Note: the PDK is modified. The flow below ran on ASAP7 with modified .lib files, in which the cells' delays, pin capacitances and power were randomly rescaled. The results are therefore not those of the original ASAP7. The other PDK files (.lef, .gds, wire RC) are unchanged.

<file path="config.mk">
export PLATFORM = asap7
export DESIGN_NAME = pipelined_adder_nbit_flat
export DESIGN_NICKNAME = d
export VERILOG_FILES = /design/src/rtl/adder_pkg.sv /design/src/rtl/pipelined_adder_nbit_if.sv /design/src/rtl/pipelined_adder_nbit_chunk_stage.sv /design/src/rtl/pipelined_adder_nbit.sv /design/src/flat_wrapper.sv
export SDC_FILE = /design/constraint.sdc
export NUM_CORES = 1
export LEC_CHECK = 0
export ABC_AREA = 1
export BC_NLDM_LIB_FILES = /design/modified/asap7sc7p5t_AO_RVT_FF_nldm_211120.lib /design/modified/asap7sc7p5t_INVBUF_RVT_FF_nldm_220122.lib /design/modified/asap7sc7p5t_OA_RVT_FF_nldm_211120.lib /design/modified/asap7sc7p5t_SIMPLE_RVT_FF_nldm_211120.lib /design/modified/asap7sc7p5t_SEQ_RVT_FF_nldm_220123.lib
export BUFFER_PORTS_ARGS = -buffer_cell BUFx2_ASAP7_75t_R
export CORE_UTILIZATION = 40
export CORNER = BC
export DETAILED_ROUTE_END_ITERATION = 6
export PLACE_DENSITY = 0.69
export SYNTH_ARGS = -nofsm -noshare
export SYNTH_HDL_FRONTEND = slang
export SYNTH_SLANG_ARGS = --single-unit
</file>
<file path="constraint.sdc">
# times in ps, capacitances in fF
create_clock -name clk -period 400 [get_ports clk]
set_clock_uncertainty 5 [all_clocks]
set_input_delay 40 -clock clk [delete_from_list [all_inputs] [get_ports clk]]
set_output_delay 40 -clock clk [all_outputs]
set_load 1 [all_outputs]
</file>
<file path="src/rtl/adder_pkg.sv">
// Shared constants and operation encoding for the pipelined adder/subtractor.
package adder_pkg;

    localparam int unsigned DEF_WIDTH = 16;
    localparam int unsigned DEF_CHUNK = 4;

    typedef enum logic {
        OP_ADD = 1'b0,
        OP_SUB = 1'b1
    } op_e;

endpackage

</file>
<file path="src/rtl/pipelined_adder_nbit_if.sv">
// Operand/result stream bundle with valid/ready on each side.
interface pipelined_adder_nbit_if
    import adder_pkg::*;
#(
    parameter int unsigned WIDTH = DEF_WIDTH
);

    logic             in_valid;
    logic             in_ready;
    logic [WIDTH-1:0] a;
    logic [WIDTH-1:0] b;
    logic             cin;
    logic             sub;
    logic             out_valid;
    logic             out_ready;
    logic [WIDTH-1:0] s;
    logic             cout;
    logic             ovf;

    modport master (
        output in_valid, a, b, cin, sub, out_ready,
        input  in_ready, out_valid, s, cout, ovf
    );

    modport slave (
        input  in_valid, a, b, cin, sub, out_ready,
        output in_ready, out_valid, s, cout, ovf
    );

endinterface

</file>
<file path="src/rtl/pipelined_adder_nbit_chunk_stage.sv">
// One pipeline stage: CHUNK-bit ripple add of the low chunk of the operand words,
// registered with valid and load-enable.
module adder_chunk_stage #(
    parameter int unsigned WIDTH = 16,
    parameter int unsigned CHUNK = 4
) (
    input  logic             clk,
    input  logic             rst,
    input  logic             load,
    input  logic             valid_prev,
    input  logic [WIDTH-1:0] x_prev,
    input  logic [WIDTH-1:0] y_prev,
    input  logic             carry_prev,
    output logic             valid,
    output logic [WIDTH-1:0] x,
    output logic [WIDTH-1:0] y,
    output logic             carry,
    output logic             ovf
);

    logic [CHUNK:0]   c;
    logic [CHUNK-1:0] sum;

    // Ripple of full-adder cells over the lowest chunk.
    always_comb begin
        c    = '0;
        sum  = '0;
        c[0] = carry_prev;
        for (int i = 0; i < int'(CHUNK); i++) begin
            sum[i]   = x_prev[i] ^ y_prev[i] ^ c[i];
            c[i + 1] = (x_prev[i] & y_prev[i]) | (c[i] & (x_prev[i] ^ y_prev[i]));
        end
    end

    // x rotates: operand A chunks shift down, finished sum chunks enter at the top,
    // so after the last stage x holds the full result in place.
    always_ff @(posedge clk) begin
        if (rst) begin
            valid <= 1'b0;
            x     <= '0;
            y     <= '0;
            carry <= 1'b0;
            ovf   <= 1'b0;
        end else if (load) begin
            valid <= valid_prev;
            if (valid_prev) begin
                x     <= (x_prev >> CHUNK) | (WIDTH'(sum) << (WIDTH - CHUNK));
                y     <= y_prev >> CHUNK;
                carry <= c[CHUNK];
                ovf   <= c[CHUNK] ^ c[CHUNK-1];
            end
        end
    end

endmodule

</file>
<file path="src/rtl/pipelined_adder_nbit.sv">
// Pipelined WIDTH-bit adder/subtractor: one CHUNK-bit ripple stage per register,
// elastic valid/ready chain so bubbles collapse and backpressure stalls cleanly.
module pipelined_adder_nbit
    import adder_pkg::*;
#(
    parameter int unsigned WIDTH = DEF_WIDTH,
    parameter int unsigned CHUNK = DEF_CHUNK
) (
    input  logic                   clk,
    input  logic                   rst,
    pipelined_adder_nbit_if.slave  bus
);

    localparam int unsigned STAGES = (CHUNK >= 1) ? WIDTH / CHUNK : 1;

    if (CHUNK < 1) begin : g_bad_chunk
        $error("pipelined_adder_nbit: CHUNK must be >= 1");
    end else if (WIDTH % CHUNK != 0) begin : g_bad_width
        $error("pipelined_adder_nbit: WIDTH must be a multiple of CHUNK");
    end

    logic [STAGES-1:0] valid;
    logic [STAGES-1:0] load;
    logic [STAGES-1:0] carry;
    logic              ovf [STAGES];
    logic [WIDTH-1:0]  x   [STAGES];
    logic [WIDTH-1:0]  y   [STAGES];
    logic              sub_op;

    assign sub_op = (op_e'(bus.sub) == OP_SUB);

    for (genvar k = 0; k < STAGES; k++) begin : g_stage
        logic             vp;
        logic             cp;
        logic [WIDTH-1:0] xp;
        logic [WIDTH-1:0] yp;

        // A stage may load unless it and every stage after it are full and the output is stalled.
        assign load[k] = bus.out_ready | ~(&valid[STAGES-1:k]);

        if (k == 0) begin : g_head
            assign vp = bus.in_valid;
            assign xp = bus.a;
            assign yp = sub_op ? ~bus.b : bus.b;
            assign cp = sub_op ? 1'b1 : bus.cin;
        end else begin : g_body
            assign vp = valid[k-1];
            assign xp = x[k-1];
            assign yp = y[k-1];
            assign cp = carry[k-1];
        end

        adder_chunk_stage #(
            .WIDTH (WIDTH),
            .CHUNK (CHUNK)
        ) u_stage (
            .clk        (clk),
            .rst        (rst),
            .load       (load[k]),
            .valid_prev (vp),
            .x_prev     (xp),
            .y_prev     (yp),
            .carry_prev (cp),
            .valid      (valid[k]),
            .x          (x[k]),
            .y          (y[k]),
            .carry      (carry[k]),
            .ovf        (ovf[k])
        );
    end

    assign bus.in_ready  = load[0] & ~rst;
    assign bus.out_valid = valid[STAGES-1];
    assign bus.s         = x[STAGES-1];
    assign bus.cout      = carry[STAGES-1];
    assign bus.ovf       = ovf[STAGES-1];

endmodule

</file>
<file path="src/flat_wrapper.sv">
// flat-port wrapper written by rule: the top's interface ports become plain ports
module pipelined_adder_nbit_flat import adder_pkg::*;
#(
    parameter int unsigned WIDTH = DEF_WIDTH,
    parameter int unsigned CHUNK = DEF_CHUNK
)
  (clk, rst, bus_in_valid, bus_a, bus_b, bus_cin, bus_sub, bus_out_ready, bus_in_ready, bus_out_valid, bus_s, bus_cout, bus_ovf);
  pipelined_adder_nbit_if #(.WIDTH(WIDTH)) bus_i ();
  input  logic clk;
  input  logic rst;
  input wire logic [$bits(bus_i.in_valid)-1:0] bus_in_valid;
  input wire logic [$bits(bus_i.a)-1:0] bus_a;
  input wire logic [$bits(bus_i.b)-1:0] bus_b;
  input wire logic [$bits(bus_i.cin)-1:0] bus_cin;
  input wire logic [$bits(bus_i.sub)-1:0] bus_sub;
  input wire logic [$bits(bus_i.out_ready)-1:0] bus_out_ready;
  output wire logic [$bits(bus_i.in_ready)-1:0] bus_in_ready;
  output wire logic [$bits(bus_i.out_valid)-1:0] bus_out_valid;
  output wire logic [$bits(bus_i.s)-1:0] bus_s;
  output wire logic [$bits(bus_i.cout)-1:0] bus_cout;
  output wire logic [$bits(bus_i.ovf)-1:0] bus_ovf;
  assign bus_i.in_valid = bus_in_valid;
  assign bus_i.a = bus_a;
  assign bus_i.b = bus_b;
  assign bus_i.cin = bus_cin;
  assign bus_i.sub = bus_sub;
  assign bus_i.out_ready = bus_out_ready;
  assign bus_in_ready = bus_i.in_ready;
  assign bus_out_valid = bus_i.out_valid;
  assign bus_s = bus_i.s;
  assign bus_cout = bus_i.cout;
  assign bus_ovf = bus_i.ovf;
  pipelined_adder_nbit #(.WIDTH(WIDTH), .CHUNK(CHUNK)) u_core (.clk(clk), .rst(rst), .bus(bus_i));
endmodule
</file>
<file path="asap7_excerpts/config.mk">
# Some lines of asap7/config.mk
# The design's config.mk overrides what is set with ?=.
export DONT_USE_CELLS          = *x1p*_ASAP7* *xp*_ASAP7*
export DONT_USE_CELLS          += SDF* ICG*
export IO_PLACER_H             ?= M4
export IO_PLACER_V             ?= M5
export MIN_ROUTING_LAYER       ?= M2
export MIN_CLK_ROUTING_LAYER   ?= M4
export MAX_ROUTING_LAYER       ?= M7
</file>
<file path="asap7_excerpts/tech.lef">
# Some lines of asap7/lef/asap7_tech_1x_201209.lef
LAYER M2
  TYPE ROUTING ;
  DIRECTION HORIZONTAL ;
  WIDTH 0.018 ;
  PITCH 0.045 0.036 ;
END M2
LAYER M3
  TYPE ROUTING ;
  DIRECTION VERTICAL ;
  PITCH 0.036 ;
  WIDTH 0.018 ;
END M3
LAYER M4
  TYPE ROUTING ;
  DIRECTION HORIZONTAL ;
  PITCH 0.048 ;
  WIDTH 0.024 ;
END M4
LAYER M5
  TYPE ROUTING ;
  DIRECTION VERTICAL ;
  PITCH 0.048 ;
  WIDTH 0.024 ;
END M5
LAYER M6
  TYPE ROUTING ;
  DIRECTION HORIZONTAL ;
  PITCH 0.064 ;
  WIDTH 0.032 ;
END M6
LAYER M7
  TYPE ROUTING ;
  DIRECTION VERTICAL ;
  PITCH 0.064 ;
  WIDTH 0.032 ;
  TYPE ROUTING ;
  DIRECTION VERTICAL ;
END M7
# Some lines of asap7/lef/asap7sc7p5t_28_R_1x_220121a.lef
SITE asap7sc7p5t
  CLASS CORE ;
  SIZE 0.054 BY 0.270 ;
END asap7sc7p5t
</file>
<file path="asap7_excerpts/setRC.tcl">
# Some lines of asap7/setRC.tcl
# kohm/um and fF/um, for estimates until the routed wires are extracted.
set_layer_rc -layer M2 -resistance 4.62311E-02 -capacitance 1.84542E-01
set_layer_rc -layer M3 -resistance 3.63251E-02 -capacitance 1.53955E-01
set_layer_rc -layer M4 -resistance 2.03083E-02 -capacitance 1.89434E-01
set_layer_rc -layer M5 -resistance 1.93005E-02 -capacitance 1.71593E-01
set_layer_rc -layer M6 -resistance 1.18619E-02 -capacitance 1.76146E-01
set_layer_rc -layer M7 -resistance 1.25311E-02 -capacitance 1.47030E-01
set_wire_rc -signal -resistance 3.23151E-02 -capacitance 1.73323E-01
set_wire_rc -clock -resistance 5.13971E-02 -capacitance 1.44549E-01
</file>
<file path="asap7_excerpts/modified/cells.lib">
/* modified .lib (not the original values) */
/* Excerpt of the modified library that the flow read. Cells: for some kinds of gate, the type with
   the most instances after synthesis of run 1. It also covers part of the worst setup path after
   layout of run 1. Delay tables are given for some arcs of that path, cut to the rows and columns
   near its slews and loads. Further tables are examples, with their first few index points only.
   Units and nominal conditions, the same in each file, are given once. Other cells, attributes and
   tables are omitted. */
/* /design/modified/asap7sc7p5t_AO_RVT_FF_nldm_211120.lib (modified) */
library (asap7sc7p5t_AO_RVT_FF_nldm_211120) {
  delay_model : table_lookup;
  capacitive_load_unit (1,ff);
  leakage_power_unit : "1pW";
  time_unit : "1ps";
  voltage_unit : "1V";
  nom_voltage : 0.77;
  lu_table_template (delay_template_7x7_x1) {
    variable_1 : input_net_transition;
    variable_2 : total_output_net_capacitance;
  }
  cell (AOI21x1_ASAP7_75t_R) {
    area : 0.11664;
    leakage_power () {
      value : 95.3353;
    }
    pin (Y) {
      direction : output;
      function : "(!A1 * !B) + (!A2 * !B)";
      max_capacitance : 23.04;
      timing () {
        related_pin : "A1";
        timing_sense : negative_unate;
        timing_type : combinational;
        cell_rise (delay_template_7x7_x1) {
          index_1 ("5, 10, 20");
          index_2 ("0.36, 0.72, 1.44");
          values ( \
            "4.29706, 5.04315, 6.4647", \
            "4.97401, 5.80343, 7.24961", \
            "5.90019, 6.85523, 8.5603" \
          );
        }
      }
    }
    pin (A1) {
      direction : input;
      capacitance : 1.51254;
    }
    pin (A2) {
      direction : input;
      capacitance : 1.32952;
    }
    pin (B) {
      direction : input;
      capacitance : 1.51478;
    }
  }
}
/* /design/modified/asap7sc7p5t_INVBUF_RVT_FF_nldm_220122.lib (modified) */
library (asap7sc7p5t_INVBUF_RVT_FF_nldm_211120) {
  lu_table_template (delay_template_7x7_x1) {
    variable_1 : input_net_transition;
    variable_2 : total_output_net_capacitance;
  }
  cell (BUFx2_ASAP7_75t_R) {
    area : 0.0729;
    leakage_power () {
      value : 94.8067;
    }
    pin (Y) {
      direction : output;
      function : "A";
      max_capacitance : 92.16;
      timing () {
        related_pin : "A";
        timing_sense : positive_unate;
        timing_type : combinational;
        cell_fall (delay_template_7x7_x1) {
          index_1 ("10, 20");
          index_2 ("1.44, 2.88");
          values ( \
            "14.4317, 16.5553", \
            "17.4323, 19.5642" \
          );
        }
      }
    }
    pin (A) {
      direction : input;
      capacitance : 0.634746;
    }
  }
  cell (INVx1_ASAP7_75t_R) {
    area : 0.04374;
    leakage_power () {
      value : 50.2289;
    }
    pin (Y) {
      direction : output;
      function : "!A";
      max_capacitance : 46.08;
      timing () {
        related_pin : "A";
        timing_sense : negative_unate;
        timing_type : combinational;
        cell_rise (delay_template_7x7_x1) {
          index_1 ("10, 20");
          index_2 ("2.88, 5.76");
          values ( \
            "9.18939, 14.7371", \
            "11.7342, 17.2849" \
          );
        }
      }
    }
    pin (A) {
      direction : input;
      capacitance : 0.772599;
    }
  }
}
/* /design/modified/asap7sc7p5t_OA_RVT_FF_nldm_211120.lib (modified) */
library (asap7sc7p5t_OA_RVT_FF_nldm_211120) {
  lu_table_template (delay_template_7x7_x1) {
    variable_1 : input_net_transition;
    variable_2 : total_output_net_capacitance;
  }
  power_lut_template (power_template_7x7_x1) {
    variable_1 : input_transition_time;
    variable_2 : total_output_net_capacitance;
  }
  cell (OAI21x1_ASAP7_75t_R) {
    area : 0.11664;
    leakage_power () {
      value : 163.919;
    }
    pin (Y) {
      direction : output;
      function : "(!A1 * !A2) + (!B)";
      max_capacitance : 46.08;
      timing () {
        related_pin : "A1";
        timing_sense : negative_unate;
        timing_type : combinational;
        cell_rise (delay_template_7x7_x1) {
          index_1 ("5, 10");
          index_2 ("0.72, 1.44");
          values ( \
            "5.26063, 6.58263", \
            "6.29937, 7.60063" \
          );
        }
      }
      internal_power () {
        related_pin : "B";
        when : "(!A1 * A2)";
        rise_power (power_template_7x7_x1) {
          index_1 ("5, 10, 20");
          index_2 ("0.72, 1.44");
          values ( \
            "0.260032, 0.26506", \
            "0.254008, 0.257042", \
            "0.25408, 0.256383" \
          );
        }
      }
    }
    pin (A1) {
      direction : input;
      capacitance : 1.30117;
    }
    pin (A2) {
      direction : input;
      capacitance : 1.13287;
    }
    pin (B) {
      direction : input;
      capacitance : 1.44783;
    }
  }
}
/* /design/modified/asap7sc7p5t_SIMPLE_RVT_FF_nldm_211120.lib (modified) */
library (asap7sc7p5t_SIMPLE_RVT_FF_nldm_250407) {
  lu_table_template (delay_template_7x7) {
    variable_1 : input_net_transition;
    variable_2 : total_output_net_capacitance;
  }
  power_lut_template (power_template_7x7) {
    variable_1 : input_transition_time;
    variable_2 : total_output_net_capacitance;
  }
  cell (AND2x2_ASAP7_75t_R) {
    area : 0.08748;
    cell_leakage_power : 113.323;
    leakage_power () {
      value : 113.323;
    }
    pin (Y) {
      direction : output;
      function : "(A * B)";
      max_capacitance : 92.16;
      timing () {
        related_pin : "A";
        timing_sense : positive_unate;
        timing_type : combinational;
        cell_rise (delay_template_7x7) {
          index_1 ("5, 10");
          index_2 ("1.44, 2.88, 5.76");
          values ( \
            "11.1414, 13.0492, 16.3401", \
            "11.8851, 13.791, 17.0776" \
          );
        }
      }
    }
    pin (A) {
      direction : input;
      capacitance : 0.486353;
    }
    pin (B) {
      direction : input;
      capacitance : 0.496229;
    }
  }
  cell (FAx1_ASAP7_75t_R) {
    area : 0.20412;
    cell_leakage_power : 205.056;
    leakage_power () {
      value : 205.056;
    }
    pin (CON) {
      direction : output;
      function : "(!A * !B) + (!A * !CI) + (!B * !CI)";
      max_capacitance : 46.08;
      timing () {
        related_pin : "A";
        timing_sense : negative_unate;
        timing_type : combinational;
        cell_rise (delay_template_7x7) {
          index_1 ("5, 10");
          index_2 ("0.72, 1.44, 2.88");
          values ( \
            "11.0964, 14.0825, 19.9891", \
            "12.1663, 15.1625, 21.0866" \
          );
        }
      }
    }
    pin (SN) {
      direction : output;
      function : "(A * B * !CI) + (A * !B * CI) + (!A * B * CI) + (!A * !B * !CI)";
      max_capacitance : 46.08;
    }
    pin (A) {
      direction : input;
      capacitance : 2.41107;
    }
    pin (B) {
      direction : input;
      capacitance : 2.64554;
    }
    pin (CI) {
      direction : input;
      capacitance : 1.94852;
    }
  }
  cell (NAND2x1_ASAP7_75t_R) {
    area : 0.08748;
    cell_leakage_power : 87.6274;
    leakage_power () {
      value : 87.6274;
    }
    pin (Y) {
      direction : output;
      function : "(!A) + (!B)";
      max_capacitance : 46.08;
    }
    pin (A) {
      direction : input;
      capacitance : 1.34872;
    }
    pin (B) {
      direction : input;
      capacitance : 1.35069;
    }
  }
  cell (NAND2x2_ASAP7_75t_R) {
    area : 0.1458;
    pin (Y) {
      direction : output;
      function : "(!A) + (!B)";
      max_capacitance : 92.16;
      timing () {
        related_pin : "A";
        timing_sense : negative_unate;
        timing_type : combinational;
        cell_fall (delay_template_7x7) {
          index_1 ("10, 20");
          index_2 ("5.76, 11.52, 23.04");
          values ( \
            "6.13811, 9.37376, 15.8017", \
            "7.10628, 10.4662, 16.9164" \
          );
        }
      }
    }
    pin (A) {
      direction : input;
      capacitance : 2.62386;
    }
    pin (B) {
      direction : input;
      capacitance : 2.7772;
    }
  }
  cell (NOR2x1_ASAP7_75t_R) {
    area : 0.08748;
    cell_leakage_power : 59.6348;
    leakage_power () {
      value : 59.6348;
    }
    pin (Y) {
      direction : output;
      function : "(!A * !B)";
      max_capacitance : 46.08;
      timing () {
        related_pin : "B";
        timing_sense : negative_unate;
        timing_type : combinational;
        cell_fall (delay_template_7x7) {
          index_1 ("40, 80, 160");
          index_2 ("0.72, 1.44, 2.88");
          values ( \
            "5.78042, 7.54879, 10.4038", \
            "7.36668, 9.69327, 13.4465", \
            "9.49016, 12.5575, 17.4611" \
          );
        }
      }
      internal_power () {
        related_pin : "B";
        rise_power (power_template_7x7) {
          index_1 ("5, 10");
          index_2 ("0.72, 1.44, 2.88");
          values ( \
            "0.384633, 0.393522, 0.400671", \
            "0.37475, 0.382122, 0.391836" \
          );
        }
      }
    }
    pin (A) {
      direction : input;
      capacitance : 1.1766;
    }
    pin (B) {
      direction : input;
      capacitance : 1.19253;
    }
  }
  cell (XOR2x2_ASAP7_75t_R) {
    area : 0.16038;
    cell_leakage_power : 318.594;
    leakage_power () {
      value : 318.594;
    }
    pin (Y) {
      direction : output;
      function : "(A * !B) + (!A * B)";
      max_capacitance : 92.16;
      timing () {
        related_pin : "A";
        timing_sense : non_unate;
        timing_type : combinational;
        cell_rise (delay_template_7x7) {
          index_1 ("5, 10");
          index_2 ("1.44, 2.88, 5.76");
          values ( \
            "21.1238, 23.4879, 27.5124", \
            "22.4656, 24.8335, 28.8571" \
          );
        }
      }
    }
    pin (A) {
      direction : input;
      capacitance : 0.995826;
    }
    pin (B) {
      direction : input;
      capacitance : 1.08174;
    }
  }
}
/* /design/modified/asap7sc7p5t_SEQ_RVT_FF_nldm_220123.lib (modified) */
library (asap7sc7p5t_SEQ_RVT_FF_nldm_220123) {
  lu_table_template (delay_template_7x7) {
    variable_1 : input_net_transition;
    variable_2 : total_output_net_capacitance;
  }
  power_lut_template (passive_power_template_7x1) {
    variable_1 : input_transition_time;
  }
  cell (DFFHQNx1_ASAP7_75t_R) {
    area : 0.2916;
    leakage_power () {
      value : 256.187;
    }
    pin (QN) {
      direction : output;
      function : "IQN";
      max_capacitance : 46.08;
      timing () {
        related_pin : "CLK";
        timing_sense : non_unate;
        timing_type : rising_edge;
        cell_fall (delay_template_7x7) {
          index_1 ("10, 20, 40");
          index_2 ("1.44, 2.88");
          values ( \
            "34.7049, 40.0784", \
            "37.2308, 42.5986", \
            "40.8775, 46.2441" \
          );
        }
      }
    }
    pin (CLK) {
      direction : input;
      capacitance : 0.480249;
      internal_power () {
        when : "(!D * !QN)";
        fall_power (passive_power_template_7x1) {
          index_1 ("5, 10");
          values ( \
            "0.386867, 0.383744" \
          );
        }
      }
    }
    pin (D) {
      direction : input;
      capacitance : 0.571642;
    }
    ff (IQN,IQNN) {
      clocked_on : "CLK";
      next_state : "!D";
    }
  }
}
</file>
The following results are with the modified .lib, not the original.
* Yosys cells after proc, flatten, opt, wreduce, memory -nomap -nowiden
Cells that the tools add are included.
** Storage, ports and cells
- Register bits after elaboration :: 97
- Bits of input ports :: 38
- Output and inout port bits :: 20
- Logic and storage cells :: 121
** Operators by class
- Mux-type cells :: 2
- Bitwise gates (word level) :: 96
- Reduce and logical (&&, ||, !) cells :: 7
** Operators with widths (count)
- bitwise OR 12 x 16 -> 16 bit :: 4
- bitwise AND 1 bit :: 33
- XOR 1 bit :: 33
- bitwise OR 1 bit :: 20
- 2-to-1 mux 16 bit :: 1
- inverter 16 bit :: 1
- AND reduction 2 bit :: 5
- inverter 1 bit :: 5
- AND reduction 4 bit :: 1
- AND reduction 3 bit :: 1
- 2-to-1 mux 1 bit :: 1

* Longest topological paths before layout
Gate-level depths: netlist of run 1.
- Depth in word-level cells :: 11
- Mapped depth :: 12
- Depth with buffers taken out :: 10

* Hierarchy
From an unflattened synthesis of run 1, not the netlist that was laid out.
** Unflattened totals
- Cells, all modules :: 760
- Area, all modules :: 92.889 um^2
** Modules (own cells, without submodules)
- adder_chunk_stage (u_core.g_stage[0].u_stage ...) :: instances 3, cells each 182, area each 22.205 um^2, sequential area each 9.040 um^2
- adder_chunk_stage (u_core.g_stage[3].u_stage) :: instances 1, cells each 183, area each 22.220 um^2, sequential area each 9.040 um^2
- pipelined_adder_nbit :: instances 1, cells each 31, area each 4.053 um^2, sequential area each 0.000 um^2

* Worst setup path before layout of run 1
No wires, ideal clock.
- Kind :: input to register
- Start point :: input bus_sub
- End point :: register u_core.g_stage[0].u_stage.x[15]
- Library setup time :: 14.0 ps
- Data arrival time :: 212.9 ps
- Required time :: 381.0 ps
- Slack :: 168.1 ps
- Stages on the path :: 11
- Buffers on the path :: 2
- Cell sequence :: BUFx3 > BUFx3 > XOR2x2 > FAx1 > INVx1 > FAx1 > INVx1 > FAx1 > FAx1 > NOR3x1 > NOR3x1
** On the way
- Cells in the longest elaborated chain, start to end :: 10
- Elaborated cells between the ends (all ways) :: 17
- Classes of those cells :: mux: 2; bitwise: 15
** RTL lines
- from (decl) :: line flat_wrapper.sv:15 : input wire logic [$bits(bus_i.sub)-1:0] bus_sub;
- 2-to-1 mux 16 bit :: line pipelined_adder_nbit.sv:44 : assign yp = sub_op ? ~bus.b : bus.b;
- XOR 1 bit :: line pipelined_adder_nbit_chunk_stage.sv:31 : c[i + 1] = (x_prev[i] & y_prev[i]) | (c[i] & (x_prev[i] ^ y_prev[i]));
- bitwise AND 1 bit :: line pipelined_adder_nbit_chunk_stage.sv:31
- bitwise OR 1 bit :: line pipelined_adder_nbit_chunk_stage.sv:31
- bitwise AND 1 bit :: line pipelined_adder_nbit_chunk_stage.sv:31
- bitwise OR 1 bit :: line pipelined_adder_nbit_chunk_stage.sv:31
- bitwise AND 1 bit :: line pipelined_adder_nbit_chunk_stage.sv:31
- bitwise OR 1 bit :: line pipelined_adder_nbit_chunk_stage.sv:31
- XOR 1 bit * :: line pipelined_adder_nbit_chunk_stage.sv:30 : sum[i] = x_prev[i] ^ y_prev[i] ^ c[i];
- via u_core.g_stage[0].u_stage.sum[3] :: line pipelined_adder_nbit_chunk_stage.sv:22 : logic [CHUNK-1:0] sum;
- bitwise OR 12 x 16 -> 16 bit * :: line pipelined_adder_nbit_chunk_stage.sv:47 : x <= (x_prev >> CHUNK) | (WIDTH'(sum) << (WIDTH - CHUNK));
- to (signal assigned) :: line pipelined_adder_nbit_chunk_stage.sv:47
- to (decl) :: line pipelined_adder_nbit_chunk_stage.sv:15 : output logic [WIDTH-1:0] x,
The timed path passes the listed nets; every way through them passes the cells marked *.
A chain may end at the register's enable or synchronous reset.

* Worst setup path in the final report of run 1
- Start point :: register u_core.g_stage[2].u_stage.valid
- End point :: output bus_in_ready
** On the way
- Cells in the longest elaborated chain, start to end :: 4
** RTL lines
- from (decl) :: line pipelined_adder_nbit_chunk_stage.sv:14 : output logic valid,
- from (signal assigned) :: line pipelined_adder_nbit_chunk_stage.sv:45 : valid <= valid_prev;
- AND reduction 4 bit :: line pipelined_adder_nbit.sv:39 : assign load[k] = bus.out_ready | ~(&valid[STAGES-1:k]);
- inverter 1 bit :: line pipelined_adder_nbit.sv:39
- bitwise OR 1 bit :: line pipelined_adder_nbit.sv:39
- bitwise AND 1 bit :: line pipelined_adder_nbit.sv:72 : assign bus.in_ready = load[0] & ~rst;
- to (decl) :: line flat_wrapper.sv:17 : output wire logic [$bits(bus_i.in_ready)-1:0] bus_in_ready;
No other way between the ends.

* Cells and area after synthesis of run 1, for the excerpt's cell types
** Instances and area
- INVx1 :: count 102, area of all instances 4.461 um^2
- DFFHQNx1 :: count 97, area of all instances 28.285 um^2
- NOR2x1 :: count 67, area of all instances 5.861 um^2
- OAI21x1 :: count 41, area of all instances 4.782 um^2
- AND2x2 :: count 25, area of all instances 2.187 um^2
- BUFx2 :: count 22, area of all instances 1.604 um^2
- NAND2x1 :: count 18, area of all instances 1.575 um^2
- AOI21x1 :: count 17, area of all instances 1.983 um^2
- FAx1 :: count 16, area of all instances 3.266 um^2
- XOR2x2 :: count 15, area of all instances 2.406 um^2
- NAND2x2 :: count 1, area of all instances 0.146 um^2
- other types (11) :: count 102, area of all instances 14.303 um^2
- all cells :: count 523, area of all instances 70.859 um^2

* Worst setup path after layout of run 1, arc by arc
Extracted parasitics: loads include the wires, and delays are computed at the effective capacitance, not at the whole load.
** Start of the path
- Kind :: register to output
- Launch clock arrival :: 45.7 ps
** Arcs
- DFFHQNx1 :: pins CLK -> QN, transitions rise -> fall, wire delay to the input 0.0 ps, input slew 17.7 ps, load capacitance 2.05 fF, cell delay 38.8 ps
- INVx1 :: pins A -> Y, transitions fall -> rise, wire delay to the input 0.2 ps, input slew 19.5 ps, load capacitance 3.39 fF, cell delay 12.5 ps
- NAND2x2 :: pins A -> Y, transitions rise -> fall, wire delay to the input 0.2 ps, input slew 17.9 ps, load capacitance 10.90 fF, cell delay 9.1 ps
- NOR3x2 :: pins A -> Y, transitions fall -> rise, wire delay to the input 1.3 ps, input slew 17.6 ps, load capacitance 52.44 fF, cell delay 31.1 ps
- NOR2x1 :: pins B -> Y, transitions rise -> fall, wire delay to the input 14.8 ps, input slew 103.4 ps, load capacitance 0.79 fF, cell delay 8.2 ps
- BUFx2 :: pins A -> Y, transitions fall -> fall, wire delay to the input 0.1 ps, input slew 10.6 ps, load capacitance 1.17 fF, cell delay 14.2 ps
** End of the path
- Data arrival time :: 176.3 ps
- Required time :: 355.0 ps
- Slack :: 178.7 ps

The following results are with the modified .lib, not the original.
==> metrics, run 1 <==
Die Area about 230 sq um; Ys Warns 1; first-pass GRT wire length between 1.5 and 2 mm; Critical Path RT approximately 360 ps; syn avg cell area between 0.1 and 0.15 sq um; area added between synthesis and finish 10.8%; Synth Register Bits 97; Reg area between 20 and 30 sq um; die width 15.3 um; HPWL Detailed slightly above 700 um; TritonCTS clock tree built; final WL roughly 940 um; GPL Wtd Cong ~0.53; Final nets 630; sw frac between 40% and 50%; io pins 58; DR vias approximately 3.8k; Num Clock Sinks 97; Die Height around 15 um; fillcell total just over 800; status completed; critical path's slowest cell DFFHQNx1; power share of the combinational group 26.3%; Slew headroom between 30% and 40%; # DRC 0; reg2reg setup slack around 190 ps; Setup-failing EPs final 0; Synth async-reset ratio 0%; max incr delay on CP around 39 ps; Syn Std Cell Area 70.9 sq um; Mapped Nets roughly 580; Core Footprint between 150 and 200 sq um; vias in the first global route about 3.6k; CTS clk-pin slew, worst paths between 15 and 20 ps; RSZ-0062 raised after global routing no; # resized after CTS 0; worst vdd ir about 1900 uV; # Post-CTS Setup Buffers 0; area of the multi-input gates 35.5 sq um; Critical Path AT approximately 180 ps; hold slack roughly 4.8 ps; Worst Setup SP u_core.g_stage[2].u_stage.valid; n_diodes 0; top cell type's share of synthesized area approximately 40%; Fin. Hold Viols 0; Register-to-Register Path Depth 6; initial drt markers 95; CP startpoint kind register; Critical Path End bus_in_ready; largest cells by area after synthesis DFFHQNx1 (40%), NOR3x1 (13%), NOR2x1 (8.3%); Clock Tree Root BUFx4; fraction of layout cells with a size suffix above 1 26.6%; Cells after Synth 523; Clk Latency, worst-skew pair ~46 ps; critical path endpoint category primary output; P_int ~0.00030 W; largest net degree at the start of global routing just over 60; Initial DRT Pass Iterations 2; routed vias/inst between 5 and 6; Worst Tran Pin Value around 210 ps; Post-CTS Hold Buffers 13; leading area contributor after synthesis DFFHQNx1; WL per Instance around 1.4 um; r2r startpoint u_core.g_stage[3].u_stage.valid; GRT Util Overall 5.29%; max-slew violations 0; Seq/Total Area, Yosys about two fifths; pwr dens 6550 mW/mm^2; Rows between 40 and 50; synth unique cells 22; maximum capacitance violations 0; net switching power 0.000214 W; Peak Freq about 4500 MHz; Detail Route Antenna Nets 0; Buffers on Ports 57; clk buf depth 2; main flop type after synthesis DFFHQNx1; synth cell count leaders INVx1 (102), DFFHQNx1 (97), NOR2x1 (67); sequential share of power between 40% and 50%; Overflow after GRT 0; post-route clock period utilization a little under three fifths; most frequent cell after synthesis INVx1; HP Class in -> reg; Starting Density 41.3%; crit-path cells INVx1 -> NAND2x2 -> NOR3x2 -> NOR2x1 -> BUFx2; min cycle time layout approximately 220 ps; r2r endpoint u_core.g_stage[0].u_stage.x[12]; Clk pwr share 31.1%; cts bufs inserted 9; CP Class reg -> out; H-tree depth 3; Sum Neg Setup Slack 0 ps; crit-path max FO 32; P_leak around 69 nW
==> layer usage <==
layer | track usage, % | wire length (um) | up-vias
M2 | 13.1 | 441 | 1952
M6 | 0 | 0 | 0
M3 | 8.99 | 402 | 119
M5 | 0.996 | 11 | 0
M4 | 3.01 | 84 | 17
M7 | 0 | 0 | -
M1 | - | - | 1678
==> per-stage QoR <==
| stage | power, W | instance area, sq um | instances | util (%) | setup slack [ps] |
|---|---|---|---|---|---|
| final | 0.000515 | 78.5 | 676 | 45.8 | 179 |
| after global routing | 0.000536 | 78.5 | 676 | 45.8 | 168 |
| after CTS | 0.000520 | 78.5 | 676 | 45.8 | 176 |
| after detailed placement | 0.000361 | 76.0 | 648 | 44.3 | 156 |
| after global placement | 0.000358 | 75.3 | 646 | 43.9 | 161 |
| after floorplan | 0.000341 | 70.9 | 523 | - | 168 |
==> cell usage in the layout (no fill, tap or decap), types with 2 or more instances in the layout <==
cell	n
AO21x1	5
NOR3x1	58
BUFx4	9
OAI21x1	41
AND3x1	5
XOR2x2	15
XNOR2x2	2
AOI21x1	17
NAND2x1	18
INVx1	101
INVx3	2
AND2x2	25
DFFHQNx1	97
FAx1	16
OA211x2	17
BUFx8	2
BUFx2	72
BUFx3	2
OA21x2	3
BUFx16f	2
NOR2x1	67
==> sequential cells by signal, summed over array words and instances (netlist names) <==
name                          count
u_core.g_stage.u_stage.carry      4
u_core.g_stage.u_stage.y         24
u_core.g_stage.u_stage.ovf        1
u_core.g_stage.u_stage.valid      4
u_core.g_stage.u_stage.x         64
==> critical path: cells and delay by family (launching register included) <==
family / cells / cell delay [ps]
flops: 1 / 39
buf+inv: 2 / 27
simple gates: 3 / 48
==> logic make-up (layout without fill, tap and decap cells) <==
kind of cell / count (synthesis) / after routing / share of synthesized area, %
buf+inv: 134 / 191 / 10.0
compound gates: 84 / 84 / 13.6
flops: 97 / 97 / 39.9
xor+xnor: 17 / 17 / 3.85
simple gates: 175 / 175 / 27.9
fa+ha+maj: 16 / 16 / 4.61
==> power groups by stage <==
stage,sequential [W],clock [W],combinational (W)
after floorplan,0.000225,0,0.000115
after global placement,0.000226,0,0.000132
after global routing,0.000221,0.000172,0.000143
after detailed placement,0.000227,0,0.000134
final,0.000219,0.000160,0.000135
after CTS,0.000220,0.000164,0.000136
==> area by class of cell <==
cell class / count / area share [%]
Multi-Input combinational cell: 292 / 45.2
Sequential cell: 97 / 36.0
Timing Repair Buffer: 74 / 7.54
Inverter: 102 / 5.70
Tap cell: 96 / 3.57
Clock buffer: 13 / 1.80
Clock inverter: 2 / 0.186
==> how the worst min path moves through the flow <==
stage,from,end,slack (ps),depth (start not counted)
finish,bus_out_ready,u_core.g_stage[3].u_stage.valid,5,3
global route,bus_out_ready,u_core.g_stage[3].u_stage.valid,1,3
CTS,bus_out_ready,u_core.g_stage[3].u_stage.valid,3,3
detailed placement,u_core.g_stage[2].u_stage.y[2],u_core.g_stage[2].u_stage.y[2],28,1
global placement,u_core.g_stage[2].u_stage.y[2],u_core.g_stage[2].u_stage.y[2],27,1
floorplan,u_core.g_stage[2].u_stage.x[0],u_core.g_stage[2].u_stage.x[0],27,1
No activity file was read; power rests on OpenSTA's default activity.
==> inputs of run 2 (changes only) <==
==> constraint.sdc (replaced) <==
# times in ps, capacitances in fF
create_clock -name clk -period 227 [get_ports clk]
set_clock_uncertainty 5 [all_clocks]
set_input_delay 22.7 -clock clk [delete_from_list [all_inputs] [get_ports clk]]
set_output_delay 22.7 -clock clk [all_outputs]
set_load 1 [all_outputs]
The following results are with the modified .lib, not the original.
==> metrics, run 2 (same netlist as run 1, synthesis figures left out) <==
status completed; Sum Neg Setup Slack 0 ps (unchanged); sequential share of power 41.3% (-1.3 points); Die Area 234 sq um (unchanged); Rows 48 (unchanged); fraction of layout cells with a size suffix above 1 31.4% (+4.8 points); sw frac 41.5% (about the same); DR vias 3,983 (+5.8%); pwr dens 11,500 mW/mm^2 (+75%); H-tree depth 3 (unchanged); M3 Wirelength 409 um (+1.7%); clk buf depth 2 (unchanged); Worst Tran Pin Value 126 ps (-87.4 ps); HPWL Detailed 730 um (+1.6%); DRT M2 WL 444 um (+0.68%); GPL Wtd Cong 0.516 (-2.0%); Core Footprint 171 sq um (unchanged); vias in the first global route 3,937 (+9.4%); max reg flops 64 (unchanged); commonest non-fill, non-tap cells in the layout BUFx2 (102), INVx1 (101), DFFHQNx1 (97), NOR2x1 (67), NOR3x1 (58); Worst Setup SP u_core.g_stage[2].u_stage.valid; die width 15.3 um (unchanged); TritonCTS clock tree built; worst vdd ir 3270 uV (+73%); first-pass GRT wire length 1.70 mm (+5.3%); most common cell after layout, fill and taps aside BUFx2; Starting Density 41.3% (unchanged); RSZ-0062 raised after global routing no; final WL 959 um (+1.9%); # DRC 0 (unchanged); Die Height 15.3 um (unchanged); power share of the combinational group 26.1% (-0.2 points); area added between synthesis and finish 15.2%; critical path's slowest cell DFFHQNx1; Clock Tree Root BUFx4; CP Class reg -> out; hold slack 2.61 ps (-2.17 ps); top flop regs u_core.g_stage.u_stage.x x64, u_core.g_stage.u_stage.y x24; critical path endpoint category primary output; HP Class in -> reg; routed vias/inst 5.56 (-0.29%); CP delay by family, top buffers and inverters; Initial DRT Pass Iterations 3 (+1); CTS clk-pin slew, worst paths 19 ps (about the same); Peak Freq 4610 MHz; total power 0.000935 W (+82%); # resized after CTS 0 (unchanged); maximum capacitance violations 0 (unchanged); Slew headroom 60.5% (+27 points); Overflow after GRT 0 (unchanged); max incr delay on CP 40 ps (+2 ps); Critical Path RT 199 ps (-156 ps); Final Core Density 47.6% (+1.8 points); CP startpoint kind register; P_leak 71.3 nW (+3.1%); final non-filler cell total 717 (+6.1%); min cycle time layout 217 ps; crit-path max FO 18 (-44%); Clk Latency, worst-skew pair 46 ps (about the same); WL per Instance 1.34 um (-3.9%); placed cell count 656 (+1.2%); GRT Util Overall 5.53% (+0.25 points); Fin. Hold Viols 0 (unchanged); DR WL M4 80 um (-4.8%); crit-path cells INVx1 -> NAND2x2 -> NOR3x2 -> BUFx6f -> NOR2x1 -> BUFx2; n_diodes 0 (unchanged); post-route clock period utilization a little over nine tenths; cts bufs inserted 9 (unchanged); Max Used Layer M5; r2r startpoint u_core.g_stage[2].u_stage.y[0]; Buffers on Ports 57 (unchanged); worst hold start bus_cin; net switching power 0.000388 W (+82%); io pins 58 (unchanged); Num Clock Sinks 97 (unchanged); Biggest register u_core.g_stage.u_stage.x; Setup-failing EPs final 0 (unchanged); Detail Route Antenna Nets 0 (unchanged); Critical Path AT 189 ps (+13 ps); max-slew violations 0 (unchanged); crit path buf inv count 3 (+1); Final nets 670 (+6.3%); largest net degree at the start of global routing 38 (-39%); P_int 0.000547 W (+82%); Clk pwr share 32.6% (+1.5 points); initial drt markers 129 (+36%)
==> run 2: final timing paths <==
kind	endpoint	slack, ps	depth (start not counted)
setup / recovery	bus_in_ready	10	6
hold reg to reg	u_core.g_stage[2].u_stage.y[3]	28	1
hold / removal	u_core.g_stage[0].u_stage.x[12]	3	7
setup reg to reg	u_core.g_stage[3].u_stage.ovf	33	10
==> run 2: final cells by class <==
type | count | area (sq um)
clock buffer | 13 | 1.59
clock inverter | 3 | 0.219
fill | 826 | 89.8
inverter | 102 | 4.48
multi-input combinational | 292 | 35.5
sequential | 97 | 28.3
tap | 96 | 2.80
timing repair buffer | 114 | 8.84
==> run 2: power groups by stage <==
stage / logic [W] / registers (W) / clock network, W
2_1_floorplan: 0.000203 / 0.000397 / 0
3_3_place_gp: 0.000232 / 0.000399 / 0
3_5_place_dp: 0.000234 / 0.000400 / 0
4_1_cts: 0.000246 / 0.000387 / 0.000312
5_1_grt: 0.000259 / 0.000389 / 0.000330
6_report: 0.000244 / 0.000387 / 0.000305
==> run 2: repair_timing <==
item                                   CTS  global route
setup buffers                            0             0
hold buffers                            44             1
endpoints found under the hold margin   35             1
==> run 2: tightest hold or removal path, delay by kind of cell <==
kind          cells  cell delay, ps
buf+inv           3              20
fa+ha+maj         1               9
simple gates      3              13
==> run 2: per-layer routing <==
metal | vias up | track usage, %
M1 | 1757 | -
M2 | 2064 | 13.1
M3 | 136 | 9.74
M4 | 26 | 2.79
M5 | 0 | 1.64
M6 | 0 | 0
M7 | - | 0
==> run 2: through the flow <==
step | setup WS (ps) | area (sq um)
after CTS | 9.82 | 81.6
after global routing | 1.53 | 81.7
after floorplan | 12.4 | 70.9
after global placement | 31.4 | 76.6
after detailed placement | 27.5 | 76.6
final | 10.1 | 81.7
